--- src/rtl/retire_stage_pkg.sv ---
// Shared types for the commit path: the ROB exit packet seen by retire_stage.
// Widths here must match the PHYS_REG_SZ / ARCH_REG_SZ the retire stage is built with.
package retire_stage_pkg;

  localparam int unsigned RobWidth    = 2;
  localparam int unsigned RobPhysRegs = 64;
  localparam int unsigned RobArchRegs = 32;
  localparam int unsigned RobPrBits   = $clog2(RobPhysRegs);
  localparam int unsigned RobArBits   = $clog2(RobArchRegs);

  typedef struct packed {
    logic                 complete;
    logic [RobPrBits-1:0] T_new;
    logic [RobPrBits-1:0] T_old;
    logic [RobArBits-1:0] arch_reg;
    logic                 has_dest;
    logic                 mispredict;
    logic                 halt;
  } ROB_EXIT_PACKET;

endpackage

--- src/rtl/retire_stage.sv ---
// In-order commit: retires the longest completed prefix of the ROB head window, frees T_old,
// keeps the architectural map, and sequences the mispredict-recovery pulse and sticky halt.
module retire_stage
  import retire_stage_pkg::*;
#(
  parameter int unsigned N               = RobWidth,
  parameter int unsigned PHYS_REG_SZ     = RobPhysRegs,
  parameter int unsigned ARCH_REG_SZ     = RobArchRegs,
  localparam int unsigned PR_BITS         = $clog2(PHYS_REG_SZ),
  localparam int unsigned AR_BITS         = $clog2(ARCH_REG_SZ),
  localparam int unsigned NUM_SCALAR_BITS = $clog2(N + 1)
) (
  input  logic                                    clock,
  input  logic                                    reset,
  input  ROB_EXIT_PACKET [N-1:0]                  rob_outputs,
  input  logic [NUM_SCALAR_BITS-1:0]              outputs_valid,
  output logic [NUM_SCALAR_BITS-1:0]              num_retiring,
  output logic [N-1:0]                            free_valid,
  output logic [N-1:0][PR_BITS-1:0]               free_regs,
  output logic [ARCH_REG_SZ-1:0][PR_BITS-1:0]     arch_map,
  output logic                                    rollback,
  output logic                                    halted,
  output logic [63:0]                             retired_count
);

  typedef enum logic [1:0] {StRun, StRecover, StHalted} state_e;

  state_e       state_q;
  logic [N-1:0] retire;
  logic         blocked;
  logic         take_halt;
  logic         take_mispredict;

  // A mispredict or halt entry retires itself but blocks everything younger.
  always_comb begin
    retire          = '0;
    num_retiring    = '0;
    take_halt       = 1'b0;
    take_mispredict = 1'b0;
    blocked         = reset || (state_q != StRun);
    for (int i = 0; i < N; i++) begin
      if (!blocked && (NUM_SCALAR_BITS'(i) < outputs_valid) && rob_outputs[i].complete) begin
        retire[i]       = 1'b1;
        num_retiring    = NUM_SCALAR_BITS'(i + 1);
        take_halt       = take_halt | rob_outputs[i].halt;
        take_mispredict = take_mispredict | rob_outputs[i].mispredict;
        blocked         = rob_outputs[i].mispredict | rob_outputs[i].halt;
      end else begin
        blocked = 1'b1;
      end
    end
  end

  always_comb begin
    free_valid = '0;
    free_regs  = '0;
    for (int i = 0; i < N; i++) begin
      free_valid[i] = retire[i] & rob_outputs[i].has_dest & (|rob_outputs[i].arch_reg);
      free_regs[i]  = rob_outputs[i].T_old;
    end
  end

  always_ff @(posedge clock or posedge reset) begin
    if (reset) begin
      state_q       <= StRun;
      rollback      <= 1'b0;
      halted        <= 1'b0;
      retired_count <= '0;
      for (int r = 0; r < ARCH_REG_SZ; r++) begin
        arch_map[r] <= PR_BITS'(r);
      end
    end else begin
      retired_count <= retired_count + 64'(num_retiring);
      // Ascending slot order so the youngest write to a shared arch_reg lands last.
      for (int i = 0; i < N; i++) begin
        if (free_valid[i]) begin
          arch_map[AR_BITS'(rob_outputs[i].arch_reg)] <= rob_outputs[i].T_new;
        end
      end
      case (state_q)
        StRun: begin
          if (take_halt) begin
            state_q <= StHalted;
            halted  <= 1'b1;
          end else if (take_mispredict) begin
            state_q  <= StRecover;
            rollback <= 1'b1;
          end
        end
        StRecover: begin
          state_q  <= StRun;
          rollback <= 1'b0;
        end
        StHalted: begin
          state_q <= StHalted;
        end
        default: begin
          state_q  <= StRun;
          rollback <= 1'b0;
          halted   <= 1'b0;
        end
      endcase
    end
  end

endmodule

--- config.mk ---
export PLATFORM = ihp-sg13g2
export DESIGN_NAME = retire_stage
export DESIGN_NICKNAME = d
export VERILOG_FILES = /design/src/rtl/retire_stage_pkg.sv /design/src/rtl/retire_stage.sv
export SDC_FILE = /design/constraint.sdc
export NUM_CORES = 1
export LEC_CHECK = 0
export BUFFER_PORTS_ARGS = -buffer_cell sg13g2_buf_1
export CAP_MARGIN = 40
export CORE_MARGIN = 20
export CORE_UTILIZATION = 44
export DETAILED_ROUTE_END_ITERATION = 10
export PLACE_DENSITY_LB_ADDON = 0.12
export SLEW_MARGIN = 5
export SYNTH_ARGS = -nofsm -noshare
export SYNTH_HDL_FRONTEND = slang
export SYNTH_SLANG_ARGS = --single-unit
--- constraint.sdc ---
create_clock -name clock -period 8.1 [get_ports clock]
set_input_delay 1.62 -clock clock [delete_from_list [all_inputs] [get_ports clock]]
set_output_delay 1.62 -clock clock [all_outputs]
set_load 0.01 [all_outputs]
== After elaboration in Yosys (flattened, before gate mapping) ==
Cells that the tools add are included.

* Register bits after elaboration: 260
* Input port bits: 46
* Output and inout port bits: 274
* Word-level logic and storage cells: 99

* Add/sub/neg operators: 1
* $lt $le $gt $ge: 6
* Equality and inequality tests: 6
* Multiplexer cells: 25
* Bitwise operators: 9
* Reductions and logical operators: 16

{| class="wikitable"
|+ Operator list
! operator !! number
|-
| 192-bit bitwise mux || 2
|-
| 192-bit two-way mux || 2
|-
| 64-bit by 2-bit adder with 64-bit output || 1
|-
| 6-bit demux with 5-bit select || 2
|-
| 5-bit by 6-bit < comparator with 1-bit output, second input constant || 2
|-
| 6-bit two-way mux || 2
|-
| 1-bit two-way mux || 11
|-
| 5-bit by 1-bit greater-or-equal comparator with 1-bit output, second input constant || 2
|-
| 5-bit OR reduction || 2
|-
| 1-bit logical AND || 6
|-
| 2-bit two-way mux || 3
|-
| 2-bit != test, second input constant || 3
|-
| 1-bit bitwise AND || 4
|-
| 1-bit by 2-bit < comparator with 1-bit output, first input constant || 2
|-
| 1-bit one-hot mux with 2 select lines || 2
|-
| 2-bit one-hot mux with 2 select lines || 1
|-
| 3-bit != test, second input constant || 1
|-
| 1-bit OR || 3
|-
| 3-bit AND reduction || 1
|-
| 2-bit by 1-bit == test with 1-bit output, second input constant || 1
|-
| 2-bit == test, second input constant || 1
|-
| 1-bit logical NOT || 2
|-
| 2-bit logical NOT || 1
|-
| 1-bit NOT || 2
|-
| 4 further kinds || 4
|}

== Depth between registers and ports, before layout ==
Gate-level depths: netlist of run 1.

* Depth in word-level cells: 13
* Gate-level depth with buffers: 9
* Gate-level depth less buffers: 6

== Worst setup path after synthesis of run 1 ==
OpenSTA, ideal clock, no wires.

* Kind: input to output
* From: in outputs_valid[0]
* To: out free_valid[0]
* Data arrival time: 2,251 ps
* Required time: 6,480 ps
* Slack: 4,229 ps
* Cell stages on the path: 7
* Path buffers: 3
* Path through: or2_1 > buf_2 > nand3_1 > buf_4 > buf_2 > a21oi_1 > and2_1

* Longest elaborated chain between the ends: 6

{| class="wikitable"
|+ RTL lines
! element !! line !! text
|-
| from (decl) || retire_stage.sv:16 || <nowiki>input logic [NUM_SCALAR_BITS-1:0] outputs_valid,</nowiki>
|-
| 1-bit by 2-bit < comparator with 1-bit output || retire_stage.sv:42 || <nowiki>if (!blocked && (NUM_SCALAR_BITS'(i) < outputs_valid) && rob_outputs[i].complete) begin</nowiki>
|-
| 1-bit logical AND (2 in a row) || retire_stage.sv:42 ||
|-
| 1-bit two-way mux || retire_stage.sv:42 ||
|-
| 1-bit bitwise AND (2 in a row) || retire_stage.sv:58 || <nowiki>free_valid[i] = retire[i] & rob_outputs[i].has_dest & (|rob_outputs[i].arch_reg);</nowiki>
|-
| to (decl) || retire_stage.sv:18 || <nowiki>output logic [N-1:0] free_valid,</nowiki>
|}

Every way passes these cells.

== Worst setup path in the final report of run 1 ==
* From: in reset
* To: out free_valid[1]

* Longest elaborated chain between the ends: 11

{| class="wikitable"
|+ RTL lines
! element !! line !! text
|-
| from (decl) || retire_stage.sv:14 || <nowiki>input logic reset,</nowiki>
|-
| 1-bit logical OR || retire_stage.sv:40 || <nowiki>blocked = reset || (state_q != StRun);</nowiki>
|-
| 1-bit logical NOT || retire_stage.sv:42 ||
|-
| 1-bit logical AND (2 in a row) || retire_stage.sv:42 ||
|-
| 1-bit two-way mux || retire_stage.sv:42 ||
|-
| 1-bit logical NOT || retire_stage.sv:42 ||
|-
| 1-bit logical AND (2 in a row) || retire_stage.sv:42 ||
|-
| 1-bit two-way mux || retire_stage.sv:42 ||
|-
| 1-bit bitwise AND (2 in a row) || retire_stage.sv:58 ||
|}

Every way passes these cells.

==> results.py, run 1 <==
metrics = {
    "run_status": {
        "status": "completed",
    },
    "worst_setup_path": {
        "endpoint": "free_valid[1]",
        "worstSetupStartpointType": "primary input",
        "reg2reg_to": "arch_map[6]",
        "crit_chain": "buf_1, or2_1, nor3_2, nand2_2, nor3_1, buf_1",
        "critPathMaxStageDelay_ns": 0.29,
        "rrSetupSlack_ns": 5.76,
        "path_class": "in2out",
        "ff2ff_path_depth": 8,
        "worstPathRequired_ns": 6.48,
        "crit_buf_inv": 2,
        "crit_slowest_cell": "nor3_2",
        "cp_top_family": "simple AND/OR/NAND/NOR gates",
        "startpoint": "reset",
        "arrival_ns": 2.70,
        "crit_top_cell": "buf_1",
        "crit_path_end_kind": "output pin",
        "cp_max_fo": 7,
        "r2r-start": "state_q[0]",
        "path_depth": 6,
    },
    "logic_synthesis": {
        "synthTopCellsByArea": "dfrbpq_1 (52%), mux2_1 (21%), buf_1 (3.0%)",
        "ys_seq_elements": 254,
        "synthCells": 1235,
        "yosys.area.top_type": "dfrbpq_1",
        "yosys.cell_types.count": 35,
        "ys_seq_area_share_pct": 51.9,
        "yosys_warnings": 1,
        "synth_comb_area_leader": "multiplexers",
        "synth_area_mm2": 0.0240,
        "yosys.area_share.simple_pct": 12.4,
        "synth-compound-area-share_pct": 4.70,
        "synthMuxAreaShare_pct": 20.7,
        "synth-xor-area-share_pct": 3.88,
        "synth_top_cell_area_share_pct": 51.9,
        "syn_avg_cell_area_um2": 19.4,
    },
    "layout": {
        "multi_input_area_mm2": 0.0100,
        "fill_cells": 3021,
        "stdcell_count": 1558,
        "final_core_util_pct": 51.4,
        "nets": 1605,
        "area_growth_syn_to_layout_pct": 15.1,
        "layout-drive-gt1-share_pct": 4.49,
        "regArea_mm2": 0.0124,
        "diodes": 0,
    },
    "global_route": {
        "grt_use_total_pct": 10.8,
        "grt_pass1_vias": 10700,
        "grt_pass1_wl_um": 89200,
        "gr-total-overflow": 0,
        "grt_max_degree": 9,
        "antenna_found_initial": 0,
    },
    "sta": {
        "setup_viol": 0,
        "fin_crit_ns": 4.32,
        "drv_fanout": 0,
        "worst_slack_ns": 3.78,
        "clock_skew_ns": 0.00469,
        "finalSetupTns_ns": 0,
        "worst_pin_slew_ns": 0.708,
        "relSlewSlack_pct": 71.8,
        "hold_violations": 0,
        "fmax_mhz": 232,
        "post-route-period-util_pct": 53.3,
        "rsz0062_at_grt": "false",
        "maxSlewViolCount": 0,
    },
    "floorplanning": {
        "die_h_um": 273,
        "start_util_pct": 44.6,
        "die_area_mm2": 0.0747,
        "dieWidth_um": 273,
        "io_pins": 320,
        "core.rowCount": 61,
        "core_area_mm2": 0.0537,
        "nWellTaps": 0,
    },
    "clock_network": {
        "post_cts_resized": 0,
        "clockBufferDepth": 3,
        "root_buffer": "buf_8",
        "postCtsSetupBuffers": 0,
        "numCtsBuffers": 41,
        "clock_latency_ns": 0.29,
        "h-tree-depth": 3,
        "path_clk_slew_ns": 0.03,
        "cts-hold-fix-buffers": 0,
        "cts_tree": "done",
        "clock-sinks": 254,
    },
    "routing": {
        "route.detailed.drc": 0,
        "dr.pass1.iters": 5,
        "routed_via_density": 6.53,
        "ant_nets": 0,
        "routedWlPerCell_um": 40.1,
        "drt-initial-drc-count": 660,
        "routed_wl_um": 62500,
        "vias": 10200,
    },
    "placed_design": {
        "dp_hpwl_um": 49400,
        "port_buffers": 289,
        "placedCellCount": 1516,
        "pre_cts_ws_ns": 3.74,
        "place_congestion": 0.555,
    },
    "flow_run": {
        "maxCapViolCount": 0,
    },
    "min_path": {
        "whs_path_depth": 1,
        "min_path_type": "reg2reg",
    },
    "power": {
        "p_leak_nw": 1780,
        "ir_drop_v": 0.00138,
        "power.density_mw_per_mm2": 105,
        "power_w": 0.00289,
    },
}
==> logic make-up (layout without fill, tap and decap cells) <==
family,count (synthesis),after routing
buffers and inverters,223,541
DFF,254,254
and+or+nand+nor,317,317
other,1,6
AOI/OAI and AO/OA,102,102
muxes,274,274
xor gates and xnor gates,64,64
==> cells in the mapped netlist <==
master / n
and3_1: 4
nor2b_2: 1
nand2_1: 51
xnor2_1: 41
a21oi_2: 1
buf_2: 15
or3_1: 1
mux2_1: 274
inv_2: 1
or4_1: 1
a21oi_1: 41
nor4_2: 6
nand2b_1: 23
dfrbpq_1: 254
or2_1: 8
o21ai_1: 18
buf_4: 3
nand4_1: 33
a22oi_1: 9
nor4_1: 16
a221oi_1: 33
and2_1: 18
tielo: 1
nor2_1: 44
nor2b_1: 16
nor3_2: 4
buf_8: 2
buf_1: 98
nand2_2: 9
and4_1: 4
nand3_1: 47
nor3_1: 25
xor2_1: 23
inv_1: 104
nor2_2: 6
==> power by group <==
group / internal (W) / switching [W] / total [W]
combinational: 0.0000395 / 0.0000921 / 0.000132
clock: 0.000655 / 0.000364 / 0.00102
sequential: 0.00172 / 0.0000130 / 0.00174
==> routing by layer <==
layer | global-route usage (%) | vias up | routed length, um
Metal5 | 0 | - | 2
Metal4 | 0.116 | 2 | 1530
Metal3 | 17.7 | 227 | 29000
Metal2 | 26.0 | 4865 | 31900
Metal1 | - | 5076 | -
==> worst reg2reg max path, delay by kind of cell, from the launching register on <==
kind / cells / stage delay [ns]
buffers and inverters: 3 / 0.65
flip-flops: 1 / 0.21
multiplexers: 2 / 0.34
AND/OR/NAND/NOR: 3 / 1.02
==> metrics by stage <==
step           cell area [um^2]  hold WS [ns]
6_report                  27600         0.281
5_1_grt                   27600         0.303
4_1_cts                   27600         0.288
3_5_place_dp              25900         0.270
3_3_place_gp              25900         0.273
2_1_floorplan             24000         0.271
==> flip-flops by register name (all words and copies together) (netlist names) <==
name,cells
retired_count,64
arch_map,186
state_q,2
halted,1
rollback,1
==> cell type report <==
type	count	share of cell area [%]
inverter	105	2.08
multi-input combinational	757	36.2
timing repair buffer	394	10.4
sequential	254	45.1
clock buffer	41	6.03
tie	6	0.158
clock inverter	1	0.0263
==> how the worst min path moves through the flow <==
stage                                   end               from
after floorplan                arch_map[43]       arch_map[43]
after global placement    retired_count[63]  retired_count[63]
after detailed placement  retired_count[63]  retired_count[63]
after CTS                 retired_count[63]  retired_count[63]
after global routing      retired_count[24]  retired_count[24]
final                     retired_count[63]  retired_count[63]
==> cells in the final DEF (no fill, tap or decap), types with 2 or more instances in the layout <==
cell type,n
inv_1,104
nand3_1,47
tielo,6
o21ai_1,18
xor2_1,23
dfrbpq_1,254
and3_1,4
mux2_1,274
nor3_1,25
nand4_1,33
nor2b_1,16
buf_16,32
nor4_1,16
inv_2,2
and4_1,4
nor3_2,4
nor2_1,44
or2_1,8
nor2_2,6
buf_1,394
nand2_2,9
a22oi_1,9
a221oi_1,33
a21oi_1,41
buf_8,9
nand2b_1,23
nand2_1,51
xnor2_1,41
and2_1,18
nor4_2,6
Note: power is estimated with default switching activity, not from simulation.
==> inputs of run 2 (changes only) <==
==> constraint.sdc (replaced) <==
create_clock -name clock -period 3.6 [get_ports clock]
set_input_delay 0.72 -clock clock [delete_from_list [all_inputs] [get_ports clock]]
set_output_delay 0.72 -clock clock [all_outputs]
set_load 0.01 [all_outputs]
==> run 2 against run 1 <==
  * Clock power increased by 130%
  * Hold slack improved by 0.00076 ns
  * Clock-buffer cell count unchanged
  * Critical path type unchanged
  * Critical endpoint unchanged
  * Highest routed layer unchanged
==> results.py, run 2 (synthesized netlist as in run 1, its figures left out) <==
metrics = {
    "clock_network": {
        "h-tree-depth": 3,
        "postCtsSetupBuffers": 0,
        "cts_tree": "done",
        "cts-hold-fix-buffers": 0,
        "clock_latency_ns": 0.29,
        "path_clk_slew_ns": 0.02,
        "clock-sinks": 254,
        "post_cts_resized": 0,
        "root_buffer": "buf_8",
        "clockBufferDepth": 3,
        "numCtsBuffers": 41,
    },
    "placed_design": {
        "pre_cts_ws_ns": 0.945,
        "port_buffers": 289,
        "dp_hpwl_um": 49700,
        "place_congestion": 0.552,
    },
    "floorplanning": {
        "die_area_mm2": 0.0747,
        "nWellTaps": 0,
        "core.rowCount": 61,
        "dieWidth_um": 273,
        "core_area_mm2": 0.0537,
        "start_util_pct": 44.6,
        "io_pins": 320,
        "die_h_um": 273,
    },
    "sta": {
        "worst_slack_ns": 0.995,
        "hold_ws_ns": 0.282,
        "drv_fanout": 0,
        "setup_viol": 0,
        "clock_skew_ns": 0.00503,
        "worst_pin_slew_ns": 0.763,
        "hold_violations": 0,
        "rsz0062_at_grt": "false",
        "fmax_mhz": 384,
        "fin_crit_ns": 2.61,
        "maxSlewViolCount": 0,
        "finalSetupTns_ns": 0,
        "post-route-period-util_pct": 72.4,
        "relSlewSlack_pct": 69.6,
    },
    "layout": {
        "largest_reg_flops": 186,
        "reg.largest.list": "arch_map: 186 flops, retired_count: 64 flops, state_q: 2 flops",
        "nets": 1611,
        "final_common_cell": "buf_1",
        "top_register": "arch_map",
        "final_core_util_pct": 51.5,
        "diodes": 0,
        "area_growth_syn_to_layout_pct": 15.4,
        "fill_cells": 2974,
        "layout-drive-gt1-share_pct": 4.73,
        "mostFrequentLayoutCells": "buf_1 (397), mux2_1 (274), dfrbpq_1 (254)",
    },
    "global_route": {
        "grt_pass1_vias": 10800,
        "gr-total-overflow": 0,
        "grt_use_total_pct": 10.8,
        "antenna_found_initial": 0,
        "grt_pass1_wl_um": 90100,
        "grt_max_degree": 9,
    },
    "worst_setup_path": {
        "arrival_ns": 1.89,
        "crit_path_end_kind": "output pin",
        "worstSetupStartpointType": "primary input",
        "cp_max_fo": 7,
        "path_class": "in2out",
        "worstPathRequired_ns": 2.88,
    },
    "power": {
        "power.density_mw_per_mm2": 235,
        "power_w": 0.00651,
        "ir_drop_v": 0.00379,
        "p_leak_nw": 1780,
    },
    "routing": {
        "routed_wl_um": 62900,
        "vias": 10300,
        "dr.pass1.iters": 5,
        "drt-initial-drc-count": 603,
        "routed_via_density": 6.58,
        "ant_nets": 0,
        "route.detailed.drc": 0,
        "routedWlPerCell_um": 40.2,
    },
    "run_status": {
        "status": "completed",
    },
    "min_path": {
        "min_path_type": "reg2reg",
    },
    "flow_run": {
        "maxCapViolCount": 0,
    },
}
-- run 2: changes by cell type in the layout (fill, tap and decap cells not counted), sizes merged --
cell  previous run  this run
buf            435       441
-- run 2: area by class of cell --
class | instances | area [um^2] | share of cell area (%)
inverter | 105 | 575 | 2.08
clock buffer | 41 | 1660 | 6.01
multi-input combinational | 757 | 10000 | 36.2
clock inverter | 1 | 7.26 | 0.0262
timing repair buffer | 400 | 2930 | 10.6
sequential | 254 | 12400 | 45.0
tie | 6 | 43.5 | 0.157
-- run 2: path summary, 6_finish.rpt --
check	start	to	slack, ns	depth (start not counted)
worst max-delay path	reset	free_valid[1]	0.99	6
worst min-delay path	halted	halted	0.28	2
worst max register to register	state_q[0]	arch_map[129]	1.52	7
worst min register to register	halted	halted	0.28	2
max in group asynchronous	reset	retired_count[49]	1.90	6
min in group asynchronous	reset	arch_map[128]	0.92	4
-- run 2: through the flow --
stage	area [um^2]	cells
2_1_floorplan	24000	1240
3_3_place_gp	26000	1522
3_5_place_dp	26000	1522
4_1_cts	27700	1564
5_1_grt	27700	1564
6_report	27700	1564
-- run 2: power by group --
group	internal, W	switching, W
Sequential	0.00388	0.0000289
Combinational	0.0000907	0.000205
Clock	0.00147	0.000828
-- run 2: critical path, stage by stage --
cell	delay [ns]
buf_1	0.08
or2_1	0.16
nor3_2	0.33
nand2_2	0.18
nor3_1	0.25
buf_1	0.16
-- run 2: metal layers --
metal	vias up	wire, um	track usage [%]
Metal5	-	11	0
Metal2	5001	32100	26.0
Metal3	201	29300	17.9
Metal4	2	1510	0.104
Metal1	5093	-	-
==> inputs of run 3 (changes only) <==
--- a/config.mk
+++ b/config.mk
@@ -5,6 +5,7 @@
 export SDC_FILE = /design/constraint.sdc
 export NUM_CORES = 1
 export LEC_CHECK = 0
+export ABC_AREA = 1
 export BUFFER_PORTS_ARGS = -buffer_cell sg13g2_buf_1
 export CAP_MARGIN = 40
 export CORE_MARGIN = 20
==> constraint.sdc (replaced) <==
create_clock -name clock -period 2.49 [get_ports clock]
set_input_delay 0.498 -clock clock [delete_from_list [all_inputs] [get_ports clock]]
set_output_delay 0.498 -clock clock [all_outputs]
set_load 0.01 [all_outputs]
==> run 3 against run 2 <==
  * Hold slack improved by 0.0017 ns
  * Register-to-register slack lost 1.2 ns
  * Clock skew about the same
  * Combinational power shrank 23%
  * Sequential cell count is the same
  * Global-route usage is 0.26 points higher
  * Via count increased by 13%
  * First-iteration DRC count increased by 6.0%
  * Highest routed layer unchanged
==> results.py, run 3 <==
metrics = {
    "run_status": {
        "status": "completed",
    },
    "worst_setup_path": {
        "ff2ff_path_depth": 13,
        "path_class": "in2reg",
        "worstSetupStartpointType": "primary input",
        "cp_top_family": "simple AND/OR/NAND/NOR gates",
        "crit_top_cell": "nand3_1",
        "crit_chain": "buf_1, nor2_1, nand3_1, a21oi_2, nand4_1, nor3_2, buf_2, nand4_1, nor3_2, nand3_1, nor2_2, nand3_1, nand2_1, nand2_1",
        "crit_slowest_cell": "nand3_1",
        "crit_path_end_kind": "flop",
        "r2r-start": "state_q[0]",
        "reg2reg_to": "retired_count[60]",
        "critPathMaxStageDelay_ns": 0.26,
        "crit_buf_inv": 2,
        "rrSetupSlack_ns": 0.36,
        "worstPathRequired_ns": 2.66,
        "cp_max_fo": 4,
        "arrival_ns": 2.35,
    },
    "power": {
        "power_w": 0.00876,
        "ir_drop_v": 0.00486,
        "power.density_mw_per_mm2": 326,
        "p_leak_nw": 1600,
    },
    "sta": {
        "worst_pin_slew_ns": 0.379,
        "drv_fanout": 0,
        "worst_slack_ns": 0.315,
        "hold_violations": 0,
        "hold_ws_ns": 0.283,
        "rsz0062_at_grt": "false",
        "clock_skew_ns": 0.00454,
        "post-route-period-util_pct": 87.4,
        "fin_crit_ns": 2.18,
        "fmax_mhz": 460,
        "relSlewSlack_pct": 84.9,
        "maxSlewViolCount": 0,
        "setup_viol": 0,
    },
    "clock_network": {
        "post_cts_resized": 0,
        "clock_latency_ns": 0.29,
        "numCtsBuffers": 41,
        "cts_tree": "done",
        "root_buffer": "buf_8",
        "clock-sinks": 254,
        "cts-hold-fix-buffers": 0,
        "h-tree-depth": 3,
        "clockBufferDepth": 3,
        "postCtsSetupBuffers": 0,
        "path_clk_slew_ns": 0.03,
    },
    "routing": {
        "routed_wl_um": 62200,
        "vias": 11700,
        "routedWlPerCell_um": 33.3,
        "route.detailed.drc": 0,
        "ant_nets": 0,
        "routed_via_density": 6.24,
        "dr.pass1.iters": 4,
        "metal2_length_um": 30700,
        "wl_metal3_um": 30100,
        "drt-initial-drc-count": 639,
        "metal4WireLength_um": 1490,
    },
    "layout": {
        "final_core_util_pct": 53.1,
        "layout-drive-gt1-share_pct": 3.64,
        "finalInstanceArea_mm2": 0.0269,
        "final_common_cell": "buf_1",
        "mostFrequentLayoutCells": "buf_1 (421), inv_1 (272), dfrbpq_1 (254)",
        "fill_cells": 2938,
        "diodes": 0,
        "regArea_mm2": 0.0124,
        "reg.largest.list": "arch_map: 186 flops, retired_count: 64 flops, state_q: 2 flops",
        "nets": 1915,
        "largest_reg_flops": 186,
        "area_growth_syn_to_layout_pct": 18.1,
        "top_register": "arch_map",
        "multi_input_area_mm2": 0.00805,
    },
    "min_path": {
        "holdPathEnd": "retired_count[63]",
        "worstHoldStart": "retired_count[63]",
        "whs_path_depth": 1,
        "min_path_type": "reg2reg",
    },
    "floorplanning": {
        "die_area_mm2": 0.0715,
        "start_util_pct": 44.9,
        "io_pins": 320,
        "dieWidth_um": 267,
        "die_h_um": 267,
        "core_area_mm2": 0.0506,
        "nWellTaps": 0,
        "core.rowCount": 59,
    },
    "logic_synthesis": {
        "ys_seq_elements": 254,
        "yosys.area.top_type": "dfrbpq_1",
        "ys_seq_area_share_pct": 54.7,
        "synth_top_cell_area_share_pct": 54.7,
        "synthTopCellsByCount": "inv_1 (273), dfrbpq_1 (254), o21ai_1 (184)",
        "yosys_warnings": 1,
        "synthTopCellsByArea": "dfrbpq_1 (55%), o21ai_1 (7.3%), inv_1 (6.5%)",
        "ys.flop_type": "dfrbpq_1",
        "synth_most_common_cell": "inv_1",
        "synthCells": 1493,
        "syn_avg_cell_area_um2": 15.2,
        "synth_area_mm2": 0.0228,
        "yosys.cell_types.count": 29,
    },
    "global_route": {
        "grt_use_total_pct": 11.1,
        "grt_max_degree": 9,
        "grt_pass1_vias": 11800,
        "antenna_found_initial": 0,
        "grt_pass1_wl_um": 90700,
        "gr-total-overflow": 0,
    },
    "placed_design": {
        "place_congestion": 0.598,
        "pre_cts_ws_ns": -0.0674,
        "port_buffers": 289,
        "dp_hpwl_um": 49100,
        "placed_area_mm2": 0.0252,
    },
    "flow_run": {
        "maxCapViolCount": 0,
    },
}
## run 3: cell count changes in the layout (fill, tap and decap cells not counted), moves of 33 or more
cell	delta
nand2_1	+33
a22oi_1	+68
nor2_1	+80
inv_1	+169
mux2_1	-274
a21oi_1	+47
o21ai_1	+166
nor3_1	+81
## run 3: cell families (layout without fill, tap and decap cells)
logic type | Yosys count | after routing | synth area share [%]
XOR/XNOR | 54 | 54 | 3.44
AND/OR/NAND/NOR | 440 | 440 | 16.4
other | 1 | 6 | 0.0319
flip-flops | 254 | 254 | 54.7
buffers and inverters | 378 | 748 | 9.91
AO/OA/AOI/OAI | 366 | 366 | 15.5
## run 3: layout make-up
type,count,area share [%]
inverter,273,5.55
tie,6,0.162
clock inverter,1,0.0270
timing repair buffer,433,11.8
multi-input combinational,860,29.9
clock buffer,41,6.19
sequential,254,46.3
## run 3: worst max-delay path by stage
stage | start | to | depth (start not counted)
finish | reset | retired_count[60] | 14
global route | state_q[0] | retired_count[60] | 13
CTS | reset | retired_count[63] | 14
detailed placement | reset | retired_count[63] | 14
global placement | reset | retired_count[63] | 14
floorplan | rob_outputs[20] | retired_count[60] | 13
## run 3: per-stage QoR
| stage | cells | setup TNS [ns] |
|---|---|---|
| after global placement | 1821 | 0 |
| after CTS | 1863 | 0 |
| after detailed placement | 1821 | -0.157 |
| final | 1868 | 0 |
| after floorplan | 1498 | 0 |
| after global routing | 1868 | 0 |
## run 3: metal layers
layer	up-vias	part of all wire, %	track usage (%)
Metal1	5830	-	-
Metal2	5572	49	25.5
Metal3	245	48	19.3
Metal4	4	2.4	0.0240
Metal5	-	0.031	0
## run 3: power breakdown
group | internal (W) | total [W] | switching, W
clock | 0.00213 | 0.00332 | 0.00119
combinational | 0.0000373 | 0.000227 | 0.000189
sequential | 0.00521 | 0.00521 | 0
total | 0.00738 | 0.00876 | 0.00138
